--- src/rtl/id_ex_stage_pkg.sv ---
// Shared definitions for the ID/EX pipeline stage.
//  - fwd_sel_t : operand source select driven to the execution-stage muxes
//  - XZR       : zero register index, never a real producer
//  - ctrl_t    : decoder control bundle, field order fixed here
//  - fwd_select: forwarding priority rule for one source operand
package id_ex_stage_pkg;

  typedef enum logic [1:0] {
    FWD_REG   = 2'b00,
    FWD_MEMWB = 2'b01,
    FWD_EXMEM = 2'b10
  } fwd_sel_t;

  localparam logic [4:0] XZR = 5'd31;

  typedef struct packed {
    logic       alu_src;
    logic       mem_read;
    logic       mem_write;
    logic       reg_write;
    logic       mem_to_reg;
    logic       branch;
    logic [1:0] alu_op;
  } ctrl_t;

  // EX/MEM is checked first because it holds the most recent producer.
  function automatic fwd_sel_t fwd_select(input logic [4:0] src,
                                          input logic [4:0] ex_rd,
                                          input logic       ex_we,
                                          input logic [4:0] wb_rd,
                                          input logic       wb_we);
    fwd_sel_t sel;
    sel = FWD_REG;
    if (ex_we && (ex_rd != XZR) && (ex_rd == src))
      sel = FWD_EXMEM;
    else if (wb_we && (wb_rd != XZR) && (wb_rd == src))
      sel = FWD_MEMWB;
    return sel;
  endfunction

endpackage

--- src/rtl/id_ex_stage_forwarding_unit.sv ---
// Combinational forwarding selects for the execution stage.
// Ports:
//  id_ex_rn, id_ex_rm     in  registered source indices of the instruction in EX
//  id_ex_alu_src          in  operand B comes from the immediate
//  ex_mem_rd/_reg_write   in  EX/MEM producer
//  mem_wb_rd/_reg_write   in  MEM/WB producer
//  forward_a, forward_b   out operand source selects
module forwarding_unit
  import id_ex_stage_pkg::*;
(
  input  logic [4:0] id_ex_rn,
  input  logic [4:0] id_ex_rm,
  input  logic       id_ex_alu_src,
  input  logic [4:0] ex_mem_rd,
  input  logic       ex_mem_reg_write,
  input  logic [4:0] mem_wb_rd,
  input  logic       mem_wb_reg_write,
  output logic [1:0] forward_a,
  output logic [1:0] forward_b
);

  always_comb begin
    forward_a = fwd_select(id_ex_rn, ex_mem_rd, ex_mem_reg_write,
                           mem_wb_rd, mem_wb_reg_write);
    forward_b = FWD_REG;
    // The B mux sits after the immediate select, so an immediate operand
    // must never be replaced by a forwarded value.
    if (!id_ex_alu_src)
      forward_b = fwd_select(id_ex_rm, ex_mem_rd, ex_mem_reg_write,
                             mem_wb_rd, mem_wb_reg_write);
  end

endmodule

--- src/rtl/id_ex_stage.sv ---
// ID/EX pipeline register with load-use hazard detection and forwarding.
// Ports:
//  clk, rst_n                     clock, asynchronous active-low reset
//  if_id_pc/_instruction          decode-stage PC and instruction
//  read_data_1/2, sign_extend_in  decode-stage operands and immediate
//  reg2loc                        1: second source is Rt [4:0], 0: Rm [20:16]
//  alu_src..branch, alu_op        decoder controls
//  flush                          kill the instruction entering EX
//  ex_mem_*, mem_wb_*             downstream producers for forwarding
//  id_ex_*                        registered stage contents (all-zero = bubble)
//  forward_a/b                    execution-stage operand selects
//  stall                          hold PC and IF/ID this cycle
module id_ex_stage
  import id_ex_stage_pkg::*;
#(
  parameter int unsigned DATA_W     = 64,
  parameter int unsigned INSTR_W    = 32,
  parameter int unsigned REG_ADDR_W = 5
) (
  input  logic                  clk,
  input  logic                  rst_n,
  input  logic [DATA_W-1:0]     if_id_pc,
  input  logic [INSTR_W-1:0]    if_id_instruction,
  input  logic [DATA_W-1:0]     read_data_1,
  input  logic [DATA_W-1:0]     read_data_2,
  input  logic [DATA_W-1:0]     sign_extend_in,
  input  logic                  reg2loc,
  input  logic                  alu_src,
  input  logic                  mem_read,
  input  logic                  mem_write,
  input  logic                  reg_write,
  input  logic                  mem_to_reg,
  input  logic                  branch,
  input  logic [1:0]            alu_op,
  input  logic                  flush,
  input  logic [REG_ADDR_W-1:0] ex_mem_rd,
  input  logic                  ex_mem_reg_write,
  input  logic [REG_ADDR_W-1:0] mem_wb_rd,
  input  logic                  mem_wb_reg_write,
  output logic [DATA_W-1:0]     id_ex_pc,
  output logic [DATA_W-1:0]     id_ex_read_data_1,
  output logic [DATA_W-1:0]     id_ex_read_data_2,
  output logic [DATA_W-1:0]     id_ex_sign_extend,
  output logic [INSTR_W-1:0]    id_ex_instruction,
  output logic [REG_ADDR_W-1:0] id_ex_rn,
  output logic [REG_ADDR_W-1:0] id_ex_rm,
  output logic [REG_ADDR_W-1:0] id_ex_rd,
  output logic                  id_ex_alu_src,
  output logic                  id_ex_mem_read,
  output logic                  id_ex_mem_write,
  output logic                  id_ex_reg_write,
  output logic                  id_ex_mem_to_reg,
  output logic                  id_ex_branch,
  output logic [1:0]            id_ex_alu_op,
  output logic [1:0]            forward_a,
  output logic [1:0]            forward_b,
  output logic                  stall
);

  logic [REG_ADDR_W-1:0] rn, rm_sel, rd;
  logic                  haz;
  ctrl_t                 ctrl_in, ctrl_q;

  assign rn      = if_id_instruction[9:5];
  assign rm_sel  = reg2loc ? if_id_instruction[4:0] : if_id_instruction[20:16];
  assign rd      = if_id_instruction[4:0];
  assign ctrl_in = {alu_src, mem_read, mem_write, reg_write, mem_to_reg, branch, alu_op};

  assign haz   = id_ex_mem_read && (id_ex_rd != XZR) &&
                 ((id_ex_rd == rn) || (id_ex_rd == rm_sel));
  // A flushed IF/ID instruction is wrong-path, so it must not hold the PC.
  assign stall = haz && !flush;

  always_ff @(posedge clk or negedge rst_n) begin
    if (!rst_n) begin
      id_ex_pc          <= '0;
      id_ex_read_data_1 <= '0;
      id_ex_read_data_2 <= '0;
      id_ex_sign_extend <= '0;
      id_ex_instruction <= '0;
      id_ex_rn          <= '0;
      id_ex_rm          <= '0;
      id_ex_rd          <= '0;
      ctrl_q            <= '0;
    end else if (flush) begin
      id_ex_pc          <= '0;
      id_ex_read_data_1 <= '0;
      id_ex_read_data_2 <= '0;
      id_ex_sign_extend <= '0;
      id_ex_instruction <= '0;
      id_ex_rn          <= '0;
      id_ex_rm          <= '0;
      id_ex_rd          <= '0;
      ctrl_q            <= '0;
    end else begin
      // Data fields load even on a bubble; only the controls are squashed.
      id_ex_pc          <= if_id_pc;
      id_ex_read_data_1 <= read_data_1;
      id_ex_read_data_2 <= read_data_2;
      id_ex_sign_extend <= sign_extend_in;
      id_ex_instruction <= if_id_instruction;
      id_ex_rn          <= rn;
      id_ex_rm          <= rm_sel;
      id_ex_rd          <= rd;
      ctrl_q            <= haz ? '0 : ctrl_in;
    end
  end

  assign id_ex_alu_src    = ctrl_q.alu_src;
  assign id_ex_mem_read   = ctrl_q.mem_read;
  assign id_ex_mem_write  = ctrl_q.mem_write;
  assign id_ex_reg_write  = ctrl_q.reg_write;
  assign id_ex_mem_to_reg = ctrl_q.mem_to_reg;
  assign id_ex_branch     = ctrl_q.branch;
  assign id_ex_alu_op     = ctrl_q.alu_op;

  forwarding_unit u_fwd (
    .id_ex_rn         (id_ex_rn),
    .id_ex_rm         (id_ex_rm),
    .id_ex_alu_src    (id_ex_alu_src),
    .ex_mem_rd        (ex_mem_rd),
    .ex_mem_reg_write (ex_mem_reg_write),
    .mem_wb_rd        (mem_wb_rd),
    .mem_wb_reg_write (mem_wb_reg_write),
    .forward_a        (forward_a),
    .forward_b        (forward_b)
  );

endmodule

--- config.mk ---
export PLATFORM = ihp-sg13g2
export DESIGN_NAME = id_ex_stage
export DESIGN_NICKNAME = d
export VERILOG_FILES = /design/src/rtl/id_ex_stage_pkg.sv /design/src/rtl/id_ex_stage_forwarding_unit.sv /design/src/rtl/id_ex_stage.sv
export SDC_FILE = /design/constraint.sdc
export NUM_CORES = 1
export LEC_CHECK = 0
export BUFFER_PORTS_ARGS = -buffer_cell sg13g2_buf_2
export CAP_MARGIN = 10
export CELL_PAD_IN_SITES_DETAIL_PLACEMENT = 1
export CELL_PAD_IN_SITES_GLOBAL_PLACEMENT = 2
export CORE_MARGIN = 25
export CORE_UTILIZATION = 27
export CTS_CLUSTER_SIZE = 7
export DETAILED_ROUTE_END_ITERATION = 8
export GPL_TIMING_DRIVEN = 0
export PLACE_DENSITY = 0.83
export SLEW_MARGIN = 0
export SYNTH_ARGS = -nofsm -noshare
export SYNTH_HDL_FRONTEND = slang
export SYNTH_SLANG_ARGS = --single-unit
--- constraint.sdc ---
create_clock -name clk -period 0.94 [get_ports clk]
set_input_delay 0.141 -clock clk [delete_from_list [all_inputs] [get_ports clk]]
set_output_delay 0.141 -clock clk [all_outputs]
set_load 0.005 [all_outputs]
### Word level (Yosys, flattened, before mapping)

Index checks and enable logic that the tools add are counted.

* bits in registers: 311
* bits in latches: 0
* RAM bits: 0
* ROM bits: 0
* input bits: 312
* output and inout port bits: 316
* logic and storage cells: 51
* memories: 0

* add/sub/neg operators: 0
* multiply operators: 0
* divide/modulo/power cells: 0
* magnitude comparators: 0
* equal/unequal tests: 9
* shift operators: 0
* multiplexer cells: 16
* bitwise logic cells: 0
* reductions and logical operators: 11

Operators with widths (count)
* 64-bit 2-to-1 mux: 4
* 32-bit 2-to-1 mux: 1
* 5-bit == test: 6
* 5-bit 2-to-1 mux: 4
* 8-bit 2-to-1 mux: 2
* 5-bit inequality test (second input constant): 3
* 1-bit logical AND: 9
* 2-bit 2-to-1 mux: 3
* 1-bit 2-to-1 mux: 2
* 1-bit zero test: 1
* 1-bit logical OR: 1

### Logic depth before layout (Yosys ltp)

Gate-level depths: netlist (run 1).

* depth in word-level cells: 6
* gate-level depth with buffers: 5
* mapped depth without buffers: 4

### By module

A second synthesis (run 1) with hierarchy kept.

* cell total of the unflattened synthesis: 723
* area, all modules: 18806.3 µm²

Modules (own cells, without submodules)
* id_ex_stage: times used 1, cells an instance 686, area each 18334.5 µm², sequential area each 14745.6 µm²
* forwarding_unit: times used 1, cells an instance 37, area each 471.7 µm², sequential area each 0.0 µm²

### Worst setup path before layout (run 1)

No wires, ideal clock.

* kind: input-to-output
* from: input port reg2loc
* to: output port stall
* data arrival time: 0.833 ns
* required time: 0.799 ns
* setup slack: -0.034 ns
* cell stages on the path: 5
* buffers on the path: 1
* path through: buf_8 > mux2_2 > xor2_1 > nor3_2 > a21o_1

* longest elaborated chain between the ends: 5

Ends and longest elaborated chain
* start: declaration: line id_ex_stage.sv:27 `input logic reg2loc,`
* 5-bit 2-to-1 mux: line id_ex_stage.sv:65 `assign rm_sel = reg2loc ? if_id_instruction[4:0] : if_id_instruction[20:16];`
* 5-bit == test: line id_ex_stage.sv:70 `((id_ex_rd == rn) || (id_ex_rd == rm_sel));`
* 1-bit logical OR: line id_ex_stage.sv:70
* 1-bit logical AND: line id_ex_stage.sv:69 `assign haz = id_ex_mem_read && (id_ex_rd != XZR) &&`
* 1-bit logical AND: line id_ex_stage.sv:72 `assign stall = haz && !flush;`
* end: declaration: line id_ex_stage.sv:57 `output logic stall`

Every way passes these cells.

### Worst setup path in the final report (run 1)

* from: register id_ex_rd[2]
* to: output port stall

* longest elaborated chain between the ends: 4
* elaborated cells on any way between the ends: 7
* those cells by class: eq/ne: 3; reduce/logical: 4

Ends and longest elaborated chain
* start: declaration: line id_ex_stage.sv:47 `output logic [REG_ADDR_W-1:0] id_ex_rd,`
* start signal: assignment: line id_ex_stage.sv:104 `id_ex_rd <= rd;`
* 5-bit inequality test or 5-bit == test (tied branches): line id_ex_stage.sv:69, id_ex_stage.sv:70
* 1-bit logical AND or 1-bit logical OR (tied branches): line id_ex_stage.sv:69, id_ex_stage.sv:70
* 1-bit logical AND (*): line id_ex_stage.sv:69
* 1-bit logical AND (*): line id_ex_stage.sv:72

Mark *: on every way between the ends. The rest lies on a longest branch, timed or not.

==> flow_metrics.tcl, run 1 <==
set metrics [dict create \
    post_route_cells_drive_above_1_share_pct 41.7 \
    grt_overflow_total 0 \
    synth_top_cell_area_share_pct 78.5 \
    drt_drc_violations_left 0 \
    cp_cell_sequence "nand4_1 -> o21ai_1 -> buf_2 -> nor4_2 -> a21o_1 -> buf_2" \
    clock_path_buffers 3 \
    drt-wirelength-per-cell_microns 47.2 \
    num_tap_cells 0 \
    crit-reg2reg-launch "id_ex_rd[2]" \
    synth_seq_cells 301 \
    clock_tree.root_cell "buf_8" \
    worstRegToRegCells 6 \
    post_synthesis_average_cell_area_sq_um 26.1 \
    critical_path.slowest_cell "dfrbpq_2" \
    grt_max_degree 9 \
    power.leakage_nw 2410 \
    cp-start-kind "flip-flop" \
    run_status "finished, violations left" \
    synthDistinctLibCells 20 \
    crit_path_max_fanout 3 \
    cts_made_buffers 52 \
    port-buffer-count 625 \
    place.gp.congestion 0.650 \
    number_of_antenna_violations_at_the_first_check_in_global_routing 0 \
    grt_first_pass_wirelength_microns 113000 \
    sequential_element_share_of_the_synthesized_area_pct 78.5 \
    clock_skew_ns 0.00442 \
    layout_worst_path_cycle_share_pct 146 \
    first_global_vias 10833 \
    wl_microns 85100 \
    cp.arrival_ns 1.23 \
    hold_path_end "id_ex_rm[0]" \
    antennaDiodeCount 0 \
    postLayoutCellArea_sq_mm 0.0328 \
    synth_largest_area_cell "dfrbpq_1" \
    post_dp_cell_area_sq_mm 0.0251 \
    cts_num_sinks 301 \
    drt.antenna.violating_nets 0 \
    hold_viol_final 0 \
    synth_warnings 1 \
    dieHeight_microns 314 \
    worst-path-buf-inv 2 \
    worst_hold_slack_ns 0.130 \
    mostFrequentLayoutCells "buf_2 (650), dlygate4sd3_1 (296), nor2b_1 (292), dfrbpq_1 (286), buf_1 (112)" \
    cts.htree.levels 3 \
    synth_fp_nets 1031 \
    syn_to_final_growth_pct 74.6 \
    via_per_inst 5.59 \
    holdPathStages 3 \
    finalMaxSlewViolations 0 \
    tritoncts_clock_tree "done" \
    worst_hold_path_type "input pin to flip-flop" \
    power_w 0.0335 \
    chipWidth_microns 314 \
    syn-cell-area_sq_mm 0.0188 \
    max_slew.worst_pin.slew_ns 0.544 \
    hpwlAfterDp_microns 58600 \
    gr-usage-all-layers_pct 11.0 \
    worst_ep_required_ns 0.80 \
    top_level_ports 628 \
    power_density_mw_per_mm2 1020 \
    worst_ir_drop_vdd_uv 14000 \
    mostFrequentLayoutCell "buf_2" \
    final.min_clock_period_ns 1.37 \
    cell_count_along_the_critical_path 6 \
    hold_path_startpoint "if_id_instruction[0]" \
    critical-path-top-delay-family "compound AO/OA/AOI/OAI gates" \
    timing.critical_path.to_type "output port" \
    critPathMaxStageDelay_ns 0.21 \
    max_slew_margin_pct 78.3 \
    initial_utilization_pct 27.4 \
    ys_top_cells_by_area "dfrbpq_1 (79%), nor2b_1 (14%), buf_1 (1.7%)" \
    core_region_area_sq_mm 0.0686 \
    setup_slack_ns -0.430 \
    number_of_optimization_iterations_in_the_first_detailed_route_pass 4 \
    criticalPathCategory "flip-flop to output port" \
    critical-path-top-cell-by-count "buf_2" \
    clk-insertion-delay-late_ns 0.33 \
    violations "setup timing" \
    route.vias.total 10066 \
    finish.net_count 2111 \
    final-setup-viol-count 15 \
    synthCells 719 \
    rows 69 \
    clock.fmax_ghz 0.730 \
    timing.max_cap.violations 0 \
    unrepaired_setup_endpoints_after_global_routing "yes" \
    clkTransAtPathRegs_ns 0.03 \
    critical_path.reg2reg.endpoint "id_ex_alu_src" \
    drt_iter0_drc 686 \
    timing.reg2reg.setup_slack_ns -0.41 \
    drv_fanout 0 \
    die_area_sq_mm 0.0984 \
]
==> what timing repair did <==
action / 4_1_cts / 5_1_grt
endpoints found under the setup margin: 297 / 81
setup buffers: 15 / 10
hold endpoints to repair: 296 / 0
resized for setup: 49 / 29
pin swaps: 13 / 5
hold buffers: 296 / 0
==> tightest hold or removal path: cells and delay by family <==
family	cells	cell delay (ns)
buffers and inverters	1	0.06
muxes	1	0.15
and+or+nand+nor	1	0.08
==> cell families (layout without fill, tap and decap cells) <==
family	count (synthesis)	after routing	share of synthesized area [%]
and+or+nand+nor	322	322	15.8
DFF	301	301	78.5
buffers and inverters	49	1132	1.94
xor gates and xnor gates	30	30	2.32
AOI/OAI and AO/OA	12	12	0.831
muxes	5	5	0.531
==> where the power goes <==
part           switching (W)  internal [W]  total (W)
logic                0.00128       0.00181    0.00309
clock network        0.00419       0.00807     0.0123
registers           0.000165        0.0180     0.0181
==> per-stage QoR <==
| stage | setup TNS [ns] | setup WS, ns | util [%] | cells |
|---|---|---|---|---|
| 2_1_floorplan | -0.0279 | -0.0279 | - | 719 |
| 4_1_cts | -3.08 | -0.412 | 47.5 | 1798 |
| 3_5_place_dp | -212.19 | -0.772 | 36.6 | 1433 |
| 5_1_grt | -5.62 | -0.518 | 47.8 | 1802 |
| 6_report | -4.54 | -0.430 | 47.8 | 1802 |
| 3_3_place_gp | -950.14 | -3.13 | 35.7 | 1344 |
==> Yosys cell counts, drive strengths merged <==
master / n
a21o: 1
a221oi: 8
buf: 45
dfrbpq: 301
inv: 4
mux2: 5
nand2b: 8
nand3: 2
nand4: 4
nor2: 1
nor2b: 295
nor3: 3
nor4: 7
o21ai: 3
or4: 2
xnor2: 11
xor2: 19
==> worst max-delay path by stage <==
stage | start | endpoint | slack, ns
after floorplan | reg2loc | stall | -0.03
after global placement | rst_n | id_ex_read_data_1[22] | -3.13
after detailed placement | rst_n | id_ex_pc[16] | -0.77
after CTS | id_ex_instruction[4] | stall | -0.41
after global routing | id_ex_rd[2] | stall | -0.52
final | id_ex_rd[2] | stall | -0.43
==> routing by layer <==
| layer | GRT usage [%] | up-vias | wire length [microns] | part of all wire (%) |
|---|---|---|---|---|
| Metal5 | 0 | - | 5 | 0.0059 |
| Metal4 | 0.697 | 2 | 2880 | 3.4 |
| Metal3 | 15.4 | 230 | 34000 | 40 |
| Metal2 | 29.3 | 5164 | 48200 | 57 |
| Metal1 | - | 4670 | - | - |
==> area by class of cell <==
type	instances	area, sq um
repair buffers	1029	11500
fillers	4282	35800
multi-input cells	369	3730
plain buffers	42	350
flip-flops and latches	301	14800
inverters	4	21.8
clock buffers	57	2390
Note: power is estimated with default switching activity, not from simulation.
==> run 2: changes to the inputs <==
--- a/config.mk
+++ b/config.mk
@@ -15,6 +15,7 @@
 export DETAILED_ROUTE_END_ITERATION = 8
 export GPL_TIMING_DRIVEN = 0
 export PLACE_DENSITY = 0.83
+export SKIP_CTS_REPAIR_TIMING = 1
 export SLEW_MARGIN = 0
 export SYNTH_ARGS = -nofsm -noshare
 export SYNTH_HDL_FRONTEND = slang
==> run 2 against run 1 <==
  * The run still ends with setup timing unresolved
  * Via count barely moved
  * Non-clock buffer count up 5
  * Setup slack better by 0.012 ns
  * Sequential power barely moved
  * Clock skew about the same
  * Register-to-register slack better by 0.18 ns
  * Utilization down 0.16 points
  * Highest routed layer is now Metal4
==> flow_metrics.tcl, run 2 (synthesized netlist as in run 1, its figures left out) <==
set metrics [dict create \
    cts_num_sinks 301 \
    cp-start-kind "flip-flop" \
    metal4_length_microns 2230 \
    instances_no_fill 1807 \
    dieHeight_microns 314 \
    crit-reg2reg-launch "id_ex_rd[2]" \
    critPathMaxStageDelay_ns 0.24 \
    cts_made_buffers 52 \
    post_dp_cell_area_sq_mm 0.0251 \
    top_level_ports 628 \
    setup_slack_ns -0.419 \
    drt_drc_violations_left 0 \
    final.min_clock_period_ns 1.36 \
    layout_worst_path_cycle_share_pct 145 \
    number_of_antenna_violations_at_the_first_check_in_global_routing 0 \
    worst_ep_required_ns 0.80 \
    grt_max_degree 9 \
    hold_viol_final 0 \
    critical_path.slowest_cell "or4_1" \
    gr-usage-all-layers_pct 8.79 \
    worst_setup_path_startpoint "id_ex_instruction[4]" \
    die_area_sq_mm 0.0984 \
    grt_overflow_total 0 \
    drt_iter0_drc 669 \
    drt-wirelength-per-cell_microns 47.0 \
    worst_hold_path_type "input pin to flip-flop" \
    mostFrequentLayoutCells "buf_2 (650), dlygate4sd3_1 (296), nor2b_1 (293), dfrbpq_1 (289), buf_1 (124)" \
    metal2_length_microns 49000 \
    syn_to_final_growth_pct 74.0 \
    clock.fmax_ghz 0.736 \
    worst_ir_drop_vdd_uv 20200 \
    crit_path_max_fanout 4 \
    finish.net_count 2116 \
    max_slew_margin_pct 88.3 \
    via_per_inst 5.57 \
    first_global_vias 8791 \
    rows 69 \
    power_density_mw_per_mm2 1020 \
    timing.max_cap.violations 0 \
    max_slew.worst_pin.slew_ns 0.293 \
    clock_tree.root_cell "buf_8" \
    drv_fanout 0 \
    tritoncts_clock_tree "done" \
    place.gp.congestion 0.650 \
    port-buffer-count 625 \
    grt_first_pass_wirelength_microns 90100 \
    violations "setup timing" \
    clock_skew_ns 0.00436 \
    route.vias.total 10068 \
    cp_cell_sequence "xor2_1 -> or4_1 -> nor4_2 -> a21o_1 -> buf_2" \
    initial_utilization_pct 27.4 \
    drt.antenna.violating_nets 0 \
    wl_microns 84900 \
    clkTransAtPathRegs_ns 0.03 \
    postLayoutCellArea_sq_mm 0.0327 \
    clock_path_buffers 3 \
    power.leakage_nw 2410 \
    route.metal3.wl_microns 33700 \
    unrepaired_setup_endpoints_after_global_routing "yes" \
    power_w 0.0334 \
    chipWidth_microns 314 \
    cts.htree.levels 3 \
    final-setup-viol-count 18 \
    hold_path_startpoint "if_id_instruction[0]" \
    mostFrequentLayoutCell "buf_2" \
    cp.arrival_ns 1.22 \
    route.top_layer_used "Metal4" \
    antennaDiodeCount 0 \
    timing.reg2reg.setup_slack_ns -0.23 \
    clk-insertion-delay-late_ns 0.33 \
    post_route_cells_drive_above_1_share_pct 41.0 \
    run_status "finished, violations left" \
    core_region_area_sq_mm 0.0686 \
    num_tap_cells 0 \
    timing.critical_path.to_type "output port" \
    criticalPathCategory "flip-flop to output port" \
    dpl.cell_count 1433 \
    hpwlAfterDp_microns 58600 \
    final_util_pct 47.6 \
    finalMaxSlewViolations 0 \
    number_of_optimization_iterations_in_the_first_detailed_route_pass 5 \
]
## run 2: changes by cell type in the layout (fill, tap and decap cells not counted)
cell,previous run,this run
buf_1,112,124
buf_16,50,49
buf_4,2,3
buf_8,18,11
dfrbpq_1,286,289
dfrbpq_2,15,12
nor2b_1,292,293
nor2b_2,3,2
nor3_1,1,0
nor3_2,2,3
## run 2: critical path: cells and delay by family, from the launching register on
family                 cells  cell delay [ns]
AO/OA/AOI/OAI              1             0.11
XOR/XNOR                   1             0.13
buffers and inverters      1             0.08
flip-flops                 1             0.20
AND/OR/NAND/NOR            2             0.36
## run 2: path summary, 6_finish.rpt
path / endpoint / cells past startpoint
max: stall / 5
min: id_ex_rm[0] / 3
max reg2reg: id_ex_branch / 6
min reg2reg: id_ex_alu_src / 3
max in group asynchronous: id_ex_read_data_2[9] / 5
min in group asynchronous: id_ex_sign_extend[9] / 2
## run 2: cell type report
type | instances | area, sq um
buffer | 43 | 354
clock buffer | 57 | 2390
fill | 4307 | 35900
inverter | 4 | 21.8
multi-input combinational | 369 | 3740
sequential | 301 | 14800
timing repair buffer | 1033 | 11400
## run 2: routing by layer
layer / global-route usage [%] / vias to the layer above
Metal3: 13.9 / 215
Metal2: 22.0 / 5169
Metal4: 0.0303 / 0
Metal5: 0 / -
Metal1: - / 4684
## run 2: power by group
part / internal (W) / switching [W]
Sequential: 0.0180 / 0.000170
Clock: 0.00807 / 0.00417
Combinational: 0.00178 / 0.00127
Total: 0.0278 / 0.00562
## run 2: through the flow
step / setup TNS (ns) / setup WS [ns] / hold WS, ns
floorplan: -0.0279 / -0.0279 / 0.231
global placement: -950.14 / -3.13 / 0.294
detailed placement: -212.19 / -0.772 / 0.296
CTS: -42.93 / -0.564 / -0.0794
global route: -4.65 / -0.543 / 0.0920
finish: -3.25 / -0.419 / 0.141
==> run 3: changes to the inputs <==
--- a/config.mk
+++ b/config.mk
@@ -15,6 +15,7 @@
 export DETAILED_ROUTE_END_ITERATION = 8
 export GPL_TIMING_DRIVEN = 0
 export PLACE_DENSITY = 0.83
+export RECOVER_POWER = 25
 export SKIP_CTS_REPAIR_TIMING = 1
 export SLEW_MARGIN = 0
 export SYNTH_ARGS = -nofsm -noshare
==> constraint.sdc (replaced) <==
create_clock -name clk -period 1.1 [get_ports clk]
set_input_delay 0.165 -clock clk [delete_from_list [all_inputs] [get_ports clk]]
set_output_delay 0.165 -clock clk [all_outputs]
set_load 0.005 [all_outputs]
==> run 3 against run 2 <==
  * The flow still finishes with violations (setup timing)
  * Via count about the same
  * Combinational power decreased by 15%
  * Utilization shrank 0.15 points
  * Wire length decreased by 0.84%
  * Non-clock buffer count fell by 5
  * Global-route usage down 0.11 points
  * Largest power group unchanged
  * Highest routed layer unchanged
==> flow_metrics.tcl, run 3 (synthesized netlist as in run 1, its figures left out) <==
set metrics [dict create \
    rows 69 \
    drt-wirelength-per-cell_microns 46.7 \
    worst_ir_drop_vdd_uv 18100 \
    clk-insertion-delay-late_ns 0.33 \
    max_slew.worst_pin.slew_ns 0.388 \
    multi_input_comb_area_sq_mm 0.00375 \
    clock_path_buffers 3 \
    violations "setup timing" \
    run_status "finished, violations left" \
    chipWidth_microns 314 \
    route.vias.total 10066 \
    cts_made_buffers 52 \
    tritoncts_clock_tree "done" \
    crit_path_max_fanout 4 \
    place.gp.congestion 0.640 \
    postLayoutCellArea_sq_mm 0.0326 \
    number_of_optimization_iterations_in_the_first_detailed_route_pass 4 \
    worst_ep_required_ns 0.94 \
    cp.arrival_ns 1.23 \
    drt_drc_violations_left 0 \
    grt_overflow_total 0 \
    setup_slack_ns -0.299 \
    grt_first_pass_wirelength_microns 88600 \
    timing.max_cap.violations 0 \
    hpwlAfterDp_microns 57500 \
    core_region_area_sq_mm 0.0686 \
    grt_max_degree 9 \
    critical-path-top-cell-by-count "buf_2" \
    critical_path.slowest_cell "dfrbpq_2" \
    power_density_mw_per_mm2 877 \
    layout_worst_path_cycle_share_pct 127 \
    antennaDiodeCount 0 \
    dieHeight_microns 314 \
    final_util_pct 47.5 \
    drt.antenna.violating_nets 0 \
    final-seq-area_sq_mm 0.0148 \
    metal2_length_microns 46400 \
    timing.critical_path.to_type "output port" \
    critPathMaxStageDelay_ns 0.21 \
    clock_tree.root_cell "buf_8" \
    final.min_clock_period_ns 1.40 \
    wl_microns 84200 \
    worst-path-buf-inv 2 \
    cts.htree.levels 3 \
    initial_utilization_pct 27.4 \
    hold_viol_final 0 \
    die_area_sq_mm 0.0984 \
    clkTransAtPathRegs_ns 0.03 \
    route.metal3.wl_microns 35700 \
    port-buffer-count 625 \
    number_of_antenna_violations_at_the_first_check_in_global_routing 0 \
    worst_hold_path_type "input pin to flip-flop" \
    gr-usage-all-layers_pct 8.68 \
    drt_iter0_drc 712 \
    metal4_length_microns 2060 \
    num_tap_cells 0 \
    cp_cell_sequence "nand4_1 -> o21ai_1 -> buf_2 -> nor4_2 -> a21o_1 -> buf_2" \
    post_route_cells_drive_above_1_share_pct 40.3 \
    mostFrequentLayoutCells "buf_2 (633), dlygate4sd3_1 (295), nor2b_1 (293), dfrbpq_1 (286), buf_1 (140)" \
    cts_num_sinks 301 \
    via_per_inst 5.59 \
    finalSetupTns_ns -3.53 \
    unrepaired_setup_endpoints_after_global_routing "yes" \
    cp-start-kind "flip-flop" \
    worst_hold_slack_ns 0.0662 \
    syn_to_final_growth_pct 73.5 \
    post_dp_cell_area_sq_mm 0.0251 \
    first_global_vias 8837 \
    count_of_fill_cells_added_during_filler_insertion 4332 \
    max_slew_margin_pct 84.5 \
    route.top_layer_used "Metal4" \
    clock.fmax_ghz 0.715 \
    final-setup-viol-count 37 \
    drv_fanout 0 \
    finish.net_count 2111 \
    power_w 0.0286 \
    mostFrequentLayoutCell "buf_2" \
    finalMaxSlewViolations 0 \
    clock_skew_ns 0.00387 \
    criticalPathCategory "flip-flop to output port" \
    power.leakage_nw 2410 \
    top_level_ports 628 \
    critical-path-top-delay-family "compound AO/OA/AOI/OAI gates" \
]
==> run 3: worst min-delay path, cell delays in order <==
cell,delay [ns]
buf_2,0.06
nand2b_1,0.06
a221oi_1,0.06
==> run 3: path summary, 6_finish.rpt <==
path,start,to,slack [ns],cells after the start
setup / recovery,id_ex_instruction[4],stall,-0.30,6
hold / removal,alu_src,id_ex_alu_src,0.07,3
setup reg to reg,id_ex_instruction[4],id_ex_mem_read,-0.11,7
hold reg to reg,id_ex_mem_read,id_ex_alu_op[1],0.51,3
max in group asynchronous,rst_n,id_ex_read_data_2[43],-0.17,5
min in group asynchronous,rst_n,id_ex_sign_extend[21],0.47,3
==> run 3: area by class of cell <==
cell class | instances | area share [%]
clock buffer | 57 | 7.33
multi-input combinational | 369 | 11.5
inverter | 4 | 0.0724
timing repair buffer | 1026 | 34.7
buffer | 45 | 1.06
sequential | 301 | 45.3
==> run 3: metrics by stage <==
stage                     cells  setup slack, ns
final                      1802           -0.299
after global routing       1802           -0.393
after global placement     1344            -2.93
after detailed placement   1431           -0.455
after floorplan             719           0.0778
after CTS                  1488           -0.419
==> run 3: layer usage <==
metal   global-route usage [%]  up-vias
Metal5                       0        -
Metal4                  0.0260        0
Metal3                    14.9      262
Metal2                    20.3     5129
Metal1                       -     4675
==> run 3: report_power, final <==
group	total, W	switching [W]	internal [W]
logic	0.00259	0.00109	0.00150
clock network	0.0105	0.00359	0.00690
registers	0.0155	0.000150	0.0154
